**config.mk**
```make
export PLATFORM = ihp-sg13g2
export DESIGN_NAME = fb_read_scanner_flat
export DESIGN_NICKNAME = d
export VERILOG_FILES = /design/src/rtl/fb_read_scanner_if.sv /design/src/rtl/fb_read_scanner.sv /design/src/flat_wrapper.sv
export SDC_FILE = /design/constraint.sdc
export NUM_CORES = 1
export LEC_CHECK = 0
export BUFFER_PORTS_ARGS = -buffer_cell sg13g2_buf_4
export CAP_MARGIN = 30
export CORE_UTILIZATION = 56
export CTS_CLUSTER_SIZE = 6
export DETAILED_ROUTE_END_ITERATION = 8
export GPL_ROUTABILITY_DRIVEN = 1
export PLACE_DENSITY = 0.82
export SYNTH_ARGS = -nofsm -noshare
export SYNTH_HDL_FRONTEND = slang
export SYNTH_SLANG_ARGS = --single-unit
export TNS_END_PERCENT = 1
```
**constraint.sdc**
```tcl
create_clock -name clk -period 3.03 [get_ports clk]
set_input_delay 0.606 -clock clk [delete_from_list [all_inputs] [get_ports clk]]
set_output_delay 0.606 -clock clk [all_outputs]
set_load 0.02 [all_outputs]
```
**src/rtl/fb_read_scanner_if.sv**
```systemverilog
// fb_read_scanner_if: RAM read port plus pixel stream.
// master = scanner side, slave = RAM and display driver side.
interface fb_read_scanner_if #(
   parameter int ADDR_W = 14,
   parameter int DATA_W = 8
);
   logic [ADDR_W-1:0] o_ram_addr;
   logic              o_ram_r_en;
   logic [DATA_W-1:0] i_ram_data;
   logic [DATA_W-1:0] o_pix_data;
   logic              o_pix_valid;
   logic              i_pix_ready;

   modport master (
      output o_ram_addr,
      output o_ram_r_en,
      input  i_ram_data,
      output o_pix_data,
      output o_pix_valid,
      input  i_pix_ready
   );

   modport slave (
      input  o_ram_addr,
      input  o_ram_r_en,
      output i_ram_data,
      input  o_pix_data,
      input  o_pix_valid,
      output i_pix_ready
   );
endinterface

```
**src/rtl/fb_read_scanner.sv**
```systemverilog
// fb_read_scanner: sweeps the framebuffer RAM one byte at a time and
// delivers each byte to the display driver, paced or by handshake.
// Ports: clk, rst_n (async, active-low); i_enable, i_mode, i_pace,
// i_scroll, i_restart controls; bus = RAM read port + pixel stream;
// o_frame_start / o_frame_done pulses; o_busy when not IDLE.
module fb_read_scanner #(
   parameter int ADDR_W       = 14,
   parameter int DATA_W       = 8,
   parameter int FB_DEPTH     = 1024,
   parameter int READ_LATENCY = 1,
   parameter int PACE_W       = 5
) (
   input  logic              clk,
   input  logic              rst_n,
   input  logic              i_enable,
   input  logic              i_mode,
   input  logic [PACE_W-1:0] i_pace,
   input  logic [ADDR_W-1:0] i_scroll,
   input  logic              i_restart,
   fb_read_scanner_if.master bus,
   output logic              o_frame_start,
   output logic              o_frame_done,
   output logic              o_busy
);

   localparam int LAT_W = $clog2(READ_LATENCY + 1);
   localparam int MIN_W = $clog2(READ_LATENCY + 2);
   localparam int CNT_W = ((PACE_W > MIN_W) ? PACE_W : MIN_W) + 1;

   localparam logic [ADDR_W:0]   DEPTH    = (ADDR_W+1)'(FB_DEPTH);
   localparam logic [ADDR_W-1:0] DEPTH_LO = ADDR_W'(FB_DEPTH);
   localparam logic [ADDR_W-1:0] LAST     = ADDR_W'(FB_DEPTH - 1);
   localparam logic [LAT_W-1:0]  LAT_LAST = LAT_W'(READ_LATENCY - 1);
   localparam logic [CNT_W-1:0]  MIN_LAST = CNT_W'(READ_LATENCY + 1);

   typedef enum logic [2:0] {
      S_IDLE,
      S_FETCH,
      S_WAIT,
      S_PRESENT,
      S_GAP
   } state_t;

   state_t            state_q;
   state_t            state_d;

   logic [ADDR_W-1:0] idx_q;
   logic [ADDR_W-1:0] off_q;
   logic [LAT_W-1:0]  wcnt_q;
   logic [CNT_W-1:0]  pcnt_q;
   logic [CNT_W-1:0]  plast_q;
   logic              mode_q;
   logic              rflag_q;
   logic [DATA_W-1:0] pix_q;

   logic [ADDR_W-1:0] scroll_c;
   logic [ADDR_W-1:0] eff_off;
   logic [ADDR_W:0]   sum;
   logic              wrap;
   logic [ADDR_W-1:0] addr;
   logic [CNT_W-1:0]  pace_last;
   logic [ADDR_W-1:0] idx_nxt;
   logic              wait_last;
   logic              period_end;
   logic              deliver;
   logic              restart_now;

   // Out-of-range scroll falls back to no offset.
   assign scroll_c = ({1'b0, i_scroll} >= DEPTH) ? '0 : i_scroll;

   // The offset is taken live on the first fetch of a frame, so
   // address 0 of the new frame already sees the new scroll.
   assign eff_off = (state_q == S_FETCH && idx_q == '0)
                    ? scroll_c : off_q;

   assign sum  = {1'b0, idx_q} + {1'b0, eff_off};
   assign wrap = (sum >= DEPTH);
   assign addr = wrap ? (sum[ADDR_W-1:0] - DEPTH_LO)
                      : sum[ADDR_W-1:0];

   // Last counter value of a paced period: max(pace, latency+1).
   assign pace_last = (CNT_W'(i_pace) > MIN_LAST)
                      ? CNT_W'(i_pace) : MIN_LAST;

   assign idx_nxt     = (idx_q == LAST) ? '0 : idx_q + 1'b1;
   assign wait_last   = (wcnt_q == LAT_LAST);
   assign period_end  = (pcnt_q == plast_q);
   assign restart_now = rflag_q | i_restart;

   assign deliver = (state_q == S_PRESENT) &&
                    (!mode_q || bus.i_pix_ready);

   always_comb begin
      state_d = state_q;
      unique case (state_q)
         S_IDLE: begin
            if (i_enable) state_d = S_FETCH;
         end
         S_FETCH: begin
            state_d = S_WAIT;
         end
         S_WAIT: begin
            if (wait_last) state_d = S_PRESENT;
         end
         S_PRESENT: begin
            if (deliver) begin
               if (mode_q || period_end)
                  state_d = i_enable ? S_FETCH : S_IDLE;
               else
                  state_d = S_GAP;
            end
         end
         S_GAP: begin
            if (period_end)
               state_d = i_enable ? S_FETCH : S_IDLE;
         end
         default: state_d = S_IDLE;
      endcase
   end

   always_ff @(posedge clk or negedge rst_n) begin
      if (!rst_n) begin
         state_q <= S_IDLE;
         idx_q   <= '0;
         off_q   <= '0;
         wcnt_q  <= '0;
         pcnt_q  <= '0;
         plast_q <= '0;
         mode_q  <= 1'b0;
         rflag_q <= 1'b0;
         pix_q   <= '0;
      end else begin
         state_q <= state_d;

         // Mode and pace only change at a fetch.
         if (state_q == S_FETCH) begin
            mode_q  <= i_mode;
            plast_q <= pace_last;
            if (idx_q == '0) off_q <= scroll_c;
         end

         if (state_q == S_FETCH)
            wcnt_q <= '0;
         else if (state_q == S_WAIT)
            wcnt_q <= wcnt_q + 1'b1;

         if (state_d == S_FETCH)
            pcnt_q <= '0;
         else if (state_q != S_IDLE)
            pcnt_q <= pcnt_q + 1'b1;

         if (state_q == S_WAIT && wait_last)
            pix_q <= bus.i_ram_data;

         // A pending restart wins over the increment of the
         // byte just delivered.
         if (state_d == S_FETCH && restart_now)
            idx_q <= '0;
         else if (deliver)
            idx_q <= idx_nxt;

         if (state_d == S_FETCH)
            rflag_q <= 1'b0;
         else if (i_restart)
            rflag_q <= 1'b1;
      end
   end

   assign bus.o_ram_addr  = addr;
   assign bus.o_ram_r_en  = (state_q == S_FETCH);
   assign bus.o_pix_data  = pix_q;
   assign bus.o_pix_valid = (state_q == S_PRESENT);

   assign o_frame_start = (state_q == S_FETCH) && (idx_q == '0);
   // A restart already pending when the last byte goes out marks a
   // truncated frame; one arriving on that very cycle does not.
   assign o_frame_done  = deliver && (idx_q == LAST) && !rflag_q;
   assign o_busy        = (state_q != S_IDLE);

endmodule

```
**src/flat_wrapper.sv**
```systemverilog
// flat-port wrapper written by rule: the top's interface ports become plain ports
module fb_read_scanner_flat 
#(
   parameter int ADDR_W       = 14,
   parameter int DATA_W       = 8,
   parameter int FB_DEPTH     = 1024,
   parameter int READ_LATENCY = 1,
   parameter int PACE_W       = 5
)
  (clk, rst_n, i_enable, i_mode, i_pace, i_scroll, i_restart, o_frame_start, o_frame_done, o_busy, bus_o_ram_addr, bus_o_ram_r_en, bus_i_ram_data, bus_o_pix_data, bus_o_pix_valid, bus_i_pix_ready);
  fb_read_scanner_if #(.ADDR_W(ADDR_W), .DATA_W(DATA_W)) bus_i ();
  input  logic clk;
  input  logic rst_n;
  input  logic i_enable;
  input  logic i_mode;
  input  logic [PACE_W-1:0] i_pace;
  input  logic [ADDR_W-1:0] i_scroll;
  input  logic i_restart;
  output logic o_frame_start;
  output logic o_frame_done;
  output logic o_busy;
  output wire logic [$bits(bus_i.o_ram_addr)-1:0] bus_o_ram_addr;
  output wire logic [$bits(bus_i.o_ram_r_en)-1:0] bus_o_ram_r_en;
  input wire logic [$bits(bus_i.i_ram_data)-1:0] bus_i_ram_data;
  output wire logic [$bits(bus_i.o_pix_data)-1:0] bus_o_pix_data;
  output wire logic [$bits(bus_i.o_pix_valid)-1:0] bus_o_pix_valid;
  input wire logic [$bits(bus_i.i_pix_ready)-1:0] bus_i_pix_ready;
  assign bus_o_ram_addr = bus_i.o_ram_addr;
  assign bus_o_ram_r_en = bus_i.o_ram_r_en;
  assign bus_i.i_ram_data = bus_i_ram_data;
  assign bus_o_pix_data = bus_i.o_pix_data;
  assign bus_o_pix_valid = bus_i.o_pix_valid;
  assign bus_i.i_pix_ready = bus_i_pix_ready;
  fb_read_scanner #(.ADDR_W(ADDR_W), .DATA_W(DATA_W), .FB_DEPTH(FB_DEPTH), .READ_LATENCY(READ_LATENCY), .PACE_W(PACE_W)) u_core (.clk(clk), .rst_n(rst_n), .i_enable(i_enable), .i_mode(i_mode), .i_pace(i_pace), .i_scroll(i_scroll), .i_restart(i_restart), .bus(bus_i), .o_frame_start(o_frame_start), .o_frame_done(o_frame_done), .o_busy(o_busy));
endmodule
```
==> impl_metrics.json, run 1 <==
{
  "status": "finished clean",
  "syn-num-nets": 350,
  "setup_viol": 0,
  "postRouteAntennaNets": 0,
  "cp.required_ps": 2420,
  "start_util_pct": 57.3,
  "synth_top_cell_by_area": "dfrbpq_1",
  "die_w_um": 131,
  "finalWirelength_mm": 9.13,
  "clkSlewWorstSetupHoldPaths_ps": 50,
  "yosysUniqueCellTypes": 34,
  "gp_congestion": 0.523,
  "drv_cap": 0,
  "period_share_pct": 96.5,
  "synth_top_cells_by_area": "dfrbpq_1, xnor2_1, mux2_1",
  "finalMaxSlewViolations": 0,
  "grt_usage_pct": 7.57,
  "synth_area_um2": 5170,
  "area_delta_synth_final_pct": 20.4,
  "syn_avg_cell_area_um2": 16.3,
  "fin_crit_ps": 2920,
  "peakVddDrop_mv": 2.94,
  "holdWs_ps": 316,
  "worst-setup-path-type": "reg -> out",
  "grt-ovfl-total": 0,
  "worstHoldPathType": "reg -> reg",
  "fill_cells": 438,
  "clk_latency_ps": 240,
  "synth_seq_area_share_pct": 46.4,
  "fanout_violations": 0,
  "clock_sinks": 49,
  "end_kind": "output port",
  "core_area_um2": 9030,
  "worstMarginPinSlew_ps": 335,
  "synth-seq-cells": 49,
  "startpoint_type": "flip-flop",
  "die_height_um": 131,
  "fmax_mhz": 342,
  "layout.cells.non_filler": 405,
  "dp_hpwl_mm": 7.31,
  "drt-pass1-iter-count": 4,
  "cts_tree": "done",
  "synth_top_area_share_pct": 46.4,
  "tap-cell-count": 0,
  "htree_levels": 3,
  "root_buffer": "buf_4",
  "antenna_found_initial": 0,
  "numCtsBuffers": 9,
  "viasPerCell": 5.82,
  "diodes": 0,
  "num_io_pins": 60,
  "power.density_nw_per_um2": 405,
  "setup_ws_ps": 107,
  "final_hold_viol_count": 0,
  "fin_worst_skew_ps": 5.13,
  "grt_pass1_wl_mm": 14.8,
  "final_nets": 433,
  "port_buffers": 59,
  "drive_above_1_share_pct": 20.7,
  "num_rows": 25,
  "max-slew-margin-rel_pct": 86.6,
  "die-area_um2": 17200,
  "post_drt_wl_per_cell_um": 22.5,
  "cts.path.max_buffers": 2,
  "synth_top_flop_cell": "dfrbpq_1",
  "setup_tns_ps": 0,
  "drt_iter0_drc": 148,
  "leakage_uw": 0.215,
  "placed_cells": 385,
  "synthCells": 317,
  "arrival_ps": 2320,
  "dr_total_vias": 2359,
  "drc": 0,
  "pre_cts_slack_ps": 110,
  "grt_max_degree": 9,
  "synth_warnings": 1,
  "cp_max_fo": 7,
  "grt_pass1_vias": 2381
}
## Yosys cell counts, types with 2 or more instances
cell	number
dfrbpq_1	49
nor2_1	39
inv_1	29
xnor2_1	28
o21ai_1	25
nand2_1	22
mux2_1	16
nand3_1	15
a21oi_1	11
nor3_1	10
xor2_1	9
nand4_1	7
nor2b_1	7
a221oi_1	6
and2_1	6
buf_1	6
buf_8	5
nor4_1	4
nor3_2	3
a22oi_1	2
and3_1	2
and4_1	2
nand2b_1	2
nand3b_1	2
## layer usage
metal / track usage (%) / wire (µm) / vias to the layer above / share of wire [%]
Metal2: 20.8 / 5050 / 1025 / 55
Metal5: 0 / 0 / - / 0
Metal3: 10.8 / 3800 / 57 / 42
Metal1: - / - / 1277 / -
Metal4: 0 / 277 / 0 / 3.0
## report_power, final
group          internal [µW]  switching (µW)  total, µW
sequential              1210             110       1320
clock                    116             147        263
combinational            460             483        943
## per-stage QoR
step	area [µm²]	util [%]	total power (µW)
after detailed placement	6000	66.5	2270
final	6230	69.0	2520
after global placement	6000	66.5	2230
after floorplan	5170	-	1950
after CTS	6180	68.5	2540
after global routing	6230	69.0	2680
## final cells by class
cell class                 count  area (µm²)  share of cell area [%]
clock buffer                   9         131                    2.10
clock inverter                 7        38.1                   0.612
inverter                      30         165                    2.65
multi-input combinational    225        2430                    39.1
sequential                    49        2410                    38.7
timing repair buffer          85        1050                    16.9
## cell usage in the layout, fill, tap and decap left out
cell type	count
and4_1	2
buf_2	1
and2_1	6
xor2_1	9
xnor2_1	28
or3_2	1
a21o_1	1
or2_2	1
mux2_2	1
dfrbpq_1	45
nand2_1	22
nor3_2	3
inv_2	1
a22oi_1	2
nand3b_1	2
nor4_2	2
buf_4	69
nand3_1	15
o21ai_1	25
buf_1	24
nor2_2	1
dfrbpq_2	4
or4_1	1
nand2b_1	2
and3_1	2
nand4_1	7
mux2_1	16
inv_1	36
nor4_1	3
a21oi_1	11
nor3_1	10
nor2_1	39
nor2b_1	7
a221oi_1	6
## state kept, by name, summed over array words and instances, names as in the netlist
| name | count |
|---|---|
| u_core.pcnt_q | 6 |
| u_core.plast_q | 5 |
| u_core.mode_q | 1 |
| u_core.idx_q | 14 |
| u_core.bus.o_pix_data | 8 |
| u_core.wcnt_q | 1 |
| u_core.rflag_q | 1 |
| u_core.off_q | 10 |
| u_core.state_q | 3 |
## critical path: stages (launching register included)
cell and delay [ps]:
dfrbpq_2 220, or4_1 220, nor3_2 90, nand4_1 130, buf_2 110, inv_2 80
mux2_2 230, a221oi_1 170, nand4_1 180, nand4_1 100, buf_4 110, nor3_2 50
o21ai_1 120, mux2_1 180, buf_4 90
## path summary, 6_finish.rpt
kind                                   startpoint                 end  slack, ps  cells past startpoint
worst max-delay path              u_core.idx_q[9]  bus_o_ram_addr[12]        110                     14
max in group asynchronous                   rst_n   u_core.plast_q[3]       1820                      4
worst min-delay path            u_core.plast_q[1]   u_core.plast_q[1]        320                      2
worst max register to register   u_core.pcnt_q[2]     u_core.idx_q[8]        890                     11
min in group asynchronous                   rst_n     u_core.off_q[7]        570                      1
worst min register to register  u_core.plast_q[1]   u_core.plast_q[1]        320                      2
## kinds of logic (layout without fill, tap and decap cells)
| family | after synthesis | in the layout | synth area share [%] |
|---|---|---|---|
| AO/OA/AOI/OAI | 45 | 45 | 8.66 |
| XOR/XNOR | 37 | 37 | 10.4 |
| buffers and inverters | 43 | 131 | 6.77 |
| flip-flops | 49 | 49 | 46.4 |
| multiplexers | 17 | 17 | 6.00 |
| AND/OR/NAND/NOR | 126 | 126 | 21.8 |
## timing repair
| item | 4_1_cts | 5_1_grt |
|---|---|---|
| gates resized for setup | 0 | 5 |
| endpoints found under the setup margin | 3 | 6 |
| setup buffers | 1 | 3 |
| pin swaps | 1 | 3 |
| hold buffers | 0 | 0 |
Power figures use the tool's default switching activity.
==> run 2: changes to the inputs <==
--- a/config.mk
+++ b/config.mk
@@ -7,6 +7,7 @@
 export LEC_CHECK = 0
 export BUFFER_PORTS_ARGS = -buffer_cell sg13g2_buf_4
 export CAP_MARGIN = 30
+export CORE_MARGIN = 30
 export CORE_UTILIZATION = 56
 export CTS_CLUSTER_SIZE = 6
 export DETAILED_ROUTE_END_ITERATION = 8
==> impl_metrics.json, run 2 (same netlist as run 1, synthesis figures left out) <==
{
  "status": "finished clean",
  "start_util_pct": 57.3,
  "cp_max_fo": 7,
  "gp_congestion": 0.518,
  "post_drt_wl_per_cell_um": 24.0,
  "dp_hpwl_mm": 7.90,
  "port_buffers": 59,
  "drv_cap": 0,
  "area_delta_synth_final_pct": 20.9,
  "worstMarginPinSlew_ps": 309,
  "finalWirelength_mm": 9.80,
  "grt_max_degree": 9,
  "fill_cells": 423,
  "clock_sinks": 49,
  "grt_pass1_wl_mm": 15.5,
  "die-area_um2": 24400,
  "r2r-start": "u_core.pcnt_q[2]",
  "arrival_ps": 2290,
  "core_area_um2": 9030,
  "leakage_uw": 0.217,
  "drt-pass1-iter-count": 4,
  "worstHoldPathType": "reg -> reg",
  "cp.required_ps": 2420,
  "cts_tree": "done",
  "largest_reg_flops": 14,
  "placed_area_um2": 6000,
  "tap-cell-count": 0,
  "grt_pass1_vias": 2406,
  "layout_common_cells": "buf_4, dfrbpq_1, nor2_1",
  "drive_above_1_share_pct": 21.1,
  "peakVddDrop_mv": 3.52,
  "antenna_found_initial": 0,
  "hp-start": "u_core.plast_q[1]",
  "fanout_violations": 0,
  "worst-setup-path-type": "reg -> out",
  "clkSlewWorstSetupHoldPaths_ps": 50,
  "htree_levels": 3,
  "diodes": 0,
  "holdWs_ps": 324,
  "fin_crit_ps": 2900,
  "drc": 0,
  "worst_r2r_path_depth": 12,
  "die_height_um": 156,
  "placed_cells": 385,
  "power.density_nw_per_um2": 407,
  "num_io_pins": 60,
  "final_nets": 436,
  "timing.rr.end": "u_core.idx_q[0]",
  "dr_total_vias": 2389,
  "drt_iter0_drc": 135,
  "grt-ovfl-total": 0,
  "numCtsBuffers": 9,
  "grt_usage_pct": 5.55,
  "num_rows": 25,
  "finalMaxSlewViolations": 0,
  "clk_latency_ps": 230,
  "startpoint_type": "flip-flop",
  "die_w_um": 156,
  "setup_viol": 0,
  "reg2reg_slack_ps": 950,
  "layout_commonest_cell": "buf_4",
  "fmax_mhz": 345,
  "hold_path_depth": 2,
  "fin_worst_skew_ps": 5.32,
  "layout.cells.non_filler": 408,
  "viasPerCell": 5.86,
  "stdcell_area_um2": 6250,
  "final_hold_viol_count": 0,
  "root_buffer": "buf_4",
  "max-slew-margin-rel_pct": 87.7,
  "end_kind": "output port",
  "cts.path.max_buffers": 2,
  "regMostFlops": "u_core.idx_q",
  "regArea_um2": 2410,
  "period_share_pct": 95.7,
  "power_uw": 2540,
  "holdPathEnd": "u_core.plast_q[1]",
  "postRouteAntennaNets": 0,
  "multi_input_area_um2": 2430
}
## run 2: cell types whose count changed in the layout (fill, tap and decap cells not counted), sizes merged
cell  change
buf       +3
## run 2: cell type report
cell class / instances / area share [%]
clock buffer: 9 / 2.09
timing repair buffer: 88 / 17.2
inverter: 30 / 2.64
clock inverter: 7 / 0.609
sequential: 49 / 38.5
multi-input combinational: 225 / 38.9
## run 2: critical path, cell delays in order (launching register included)
cell      delay, ps
dfrbpq_2        230
or4_1           220
nor3_2           80
nand4_1         120
buf_2           110
inv_2            90
mux2_1          230
a221oi_1        170
nand4_1         140
nand4_1         100
buf_4           110
nor3_2           60
o21ai_1         120
mux2_1          180
buf_4            90
## run 2: what timing repair did
item                                    4_1_cts  5_1_grt
hold buffers                                  0        0
endpoints found under the setup margin        3        4
pin swaps                                     2        3
setup buffers                                 3        4
resized for setup                             0        7
## run 2: power by group
part | internal [µW] | switching, µW
clock | 116 | 147
sequential | 1210 | 111
combinational | 469 | 492
total | 1790 | 750
## run 2: worst max-delay path by stage
stage / from / to / slack (ps)
5_1_grt: u_core.idx_q[9] / bus_o_ram_addr[12] / -50
2_1_floorplan: i_scroll[11] / bus_o_ram_addr[12] / 470
4_1_cts: i_scroll[11] / bus_o_ram_addr[12] / 90
3_3_place_gp: i_scroll[11] / bus_o_ram_addr[12] / 180
3_5_place_dp: i_scroll[11] / bus_o_ram_addr[12] / 110
6_report: u_core.idx_q[9] / bus_o_ram_addr[12] / 130
## run 2: layer usage
layer | global-route usage [%] | part of all wire, % | up-vias | wire (µm)
Metal1 | - | - | 1275 | -
Metal2 | 14.3 | 53 | 1070 | 5210
Metal3 | 8.56 | 45 | 42 | 4370
Metal4 | 0 | 1.8 | 2 | 181
Metal5 | 0 | 0.38 | - | 37
## run 2: stage by stage
| step | TNS [ps] | utilization, % | worst slack [ps] |
|---|---|---|---|
| after detailed placement | 0 | 66.5 | 113 |
| final | 0 | 69.3 | 131 |
| after global placement | 0 | 66.5 | 175 |
| after floorplan | 0 | - | 466 |
| after global routing | -142 | 69.3 | -52.0 |
| after CTS | 0 | 68.6 | 94.5 |
==> run 3: changes to the inputs <==
--- a/config.mk
+++ b/config.mk
@@ -13,6 +13,7 @@
 export DETAILED_ROUTE_END_ITERATION = 8
 export GPL_ROUTABILITY_DRIVEN = 1
 export PLACE_DENSITY = 0.82
+export REMOVE_ABC_BUFFERS = 1
 export SYNTH_ARGS = -nofsm -noshare
 export SYNTH_HDL_FRONTEND = slang
 export SYNTH_SLANG_ARGS = --single-unit
==> impl_metrics.json, run 3 (same netlist as run 1, synthesis figures left out) <==
{
  "postRouteAntennaNets": 0,
  "grt_pass1_wl_mm": 15.2,
  "area_delta_synth_final_pct": 20.0,
  "seq_power_share_pct": 52.3,
  "dr_total_vias": 2345,
  "fmax_mhz": 345,
  "cp_max_fo": 7,
  "die_w_um": 156,
  "die_height_um": 156,
  "metal3_length_mm": 3.71,
  "rsz0062_at_grt": "yes",
  "cp.required_ps": 2420,
  "htree_levels": 3,
  "setup_viol": 0,
  "worstHoldPathType": "reg -> reg",
  "worst_r2r_path_depth": 12,
  "antenna_found_initial": 0,
  "regMostFlops": "u_core.idx_q",
  "final_hold_viol_count": 0,
  "grt_use_metal2_pct": 15.0,
  "final_nets": 431,
  "arrival_ps": 2290,
  "cp_top_family": "simple AND/OR/NAND/NOR gates",
  "reg2reg_slack_ps": 1000,
  "wl_metal4_um": 155,
  "finalMaxSlewViolations": 0,
  "grt_usage_pct": 5.45,
  "num_rows": 25,
  "grt_use_metal4_pct": 0,
  "setup_tns_ps": 0,
  "numCtsBuffers": 9,
  "cts_tree": "done",
  "port_buffers": 59,
  "fin_crit_ps": 2900,
  "fanout_violations": 0,
  "grt_max_degree": 9,
  "end_kind": "output port",
  "grt-ovfl-total": 0,
  "drt_iter0_drc": 162,
  "max_stage_delay_ps": 240,
  "power.density_nw_per_um2": 406,
  "clk_latency_ps": 230,
  "die-area_um2": 24400,
  "period_share_pct": 95.6,
  "leakage_uw": 0.215,
  "worst-setup-path-type": "reg -> out",
  "dp_hpwl_mm": 8.00,
  "cts.path.max_buffers": 2,
  "drive_above_1_share_pct": 20.8,
  "pwr-share-comb_pct": 37.4,
  "num_io_pins": 60,
  "drc": 0,
  "finalWirelength_mm": 9.67,
  "status": "finished clean",
  "core_area_um2": 9030,
  "setup_ws_ps": 134,
  "crit_path_top_delay_cell": "mux2_2",
  "peakVddDrop_mv": 3.94,
  "hold_buffers": 0,
  "drv_cap": 0,
  "tap-cell-count": 0,
  "layout_common_cells": "buf_4, dfrbpq_1, nor2_1",
  "clock_sinks": 49,
  "critPathBufInv": 3,
  "largest_reg_flops": 14,
  "post_drt_wl_per_cell_um": 24.0,
  "clkPwrFrac_pct": 10.3,
  "metal3_usage_pct": 7.65,
  "viasPerCell": 5.82,
  "startpoint_type": "flip-flop",
  "crit_chain": "or4_1 > nor3_2 > nand4_1 > buf_2 > inv_2 > mux2_2 > a221oi_1 > nand4_1 > nand4_1 > nor3_2 > o21ai_1 > mux2_1 > buf_4",
  "wl_metal2_mm": 5.79,
  "clkSlewWorstSetupHoldPaths_ps": 50,
  "gp_congestion": 0.484,
  "switching_share_pct": 29.1,
  "drt-pass1-iter-count": 5,
  "p_sw_uw": 733,
  "holdWs_ps": 323,
  "worstMarginPinSlew_ps": 300,
  "root_buffer": "buf_4",
  "p_int_uw": 1790,
  "fin_worst_skew_ps": 5.96,
  "crit_path_frequent_cell": "nand4_1",
  "diodes": 0,
  "path_depth": 13,
  "layout_commonest_cell": "buf_4",
  "start_util_pct": 57.3,
  "grt-busiest-layer": "Metal2",
  "pre_cts_slack_ps": 128,
  "max-slew-margin-rel_pct": 88.0,
  "hold_path_depth": 1,
  "grt_pass1_vias": 2390
}
run 3: cell types whose count changed in the layout (fill, tap and decap cells not counted):
cell      change
buf_1         -5
buf_4         -1
dfrbpq_2      -1
mux2_1        +1
mux2_2        -1
dfrbpq_1      +1
buf_2         +1
run 3: path summary, 6_finish.rpt:
check                                          from                  endpoint
max                                 u_core.idx_q[9]        bus_o_ram_addr[12]
min                        u_core.bus.o_pix_data[5]  u_core.bus.o_pix_data[5]
max reg2reg                        u_core.pcnt_q[2]           u_core.idx_q[2]
min reg2reg                u_core.bus.o_pix_data[5]  u_core.bus.o_pix_data[5]
max in group asynchronous                     rst_n           u_core.off_q[2]
min in group asynchronous                     rst_n             u_core.mode_q
run 3: what timing repair did:
| item | 4_1_cts | 5_1_grt |
|---|---|---|
| setup endpoints to repair | 0 | 5 |
| resized for setup | 0 | 5 |
| setup buffers | 0 | 2 |
run 3: area by class of cell:
| class | instances | area [µm²] |
|---|---|---|
| Fill cell | 432 | 2820 |
| Multi-Input combinational cell | 225 | 2430 |
| Inverter | 30 | 165 |
| Sequential cell | 49 | 2410 |
| Clock buffer | 9 | 131 |
| Clock inverter | 7 | 38.1 |
| Timing Repair Buffer | 83 | 1030 |
run 3: layer usage:
layer / share of wire, % / vias to the layer above
Metal1: - / 1274
Metal2: 60 / 1025
Metal3: 38 / 44
Metal4: 1.6 / 2
Metal5: 0.10 / -
run 3: metrics by stage:
stage | instance area, µm² | utilization [%] | power [µW] | cells
5_1_grt | 6210 | 68.8 | 2660 | 403
4_1_cts | 6170 | 68.4 | 2540 | 401
3_5_place_dp | 6010 | 66.5 | 2280 | 385
6_report | 6210 | 68.8 | 2520 | 403
3_3_place_gp | 6010 | 66.5 | 2250 | 385
2_1_floorplan | 4990 | - | 1890 | 304
run 3: power by group through the flow:
stage                     Sequential, µW  Clock, µW  Combinational, µW
after global placement              1320          0                926
after CTS                           1320        266                955
after floorplan                     1340          0                553
after global routing                1340        288               1040
final                               1320        260                942
after detailed placement            1330          0                948
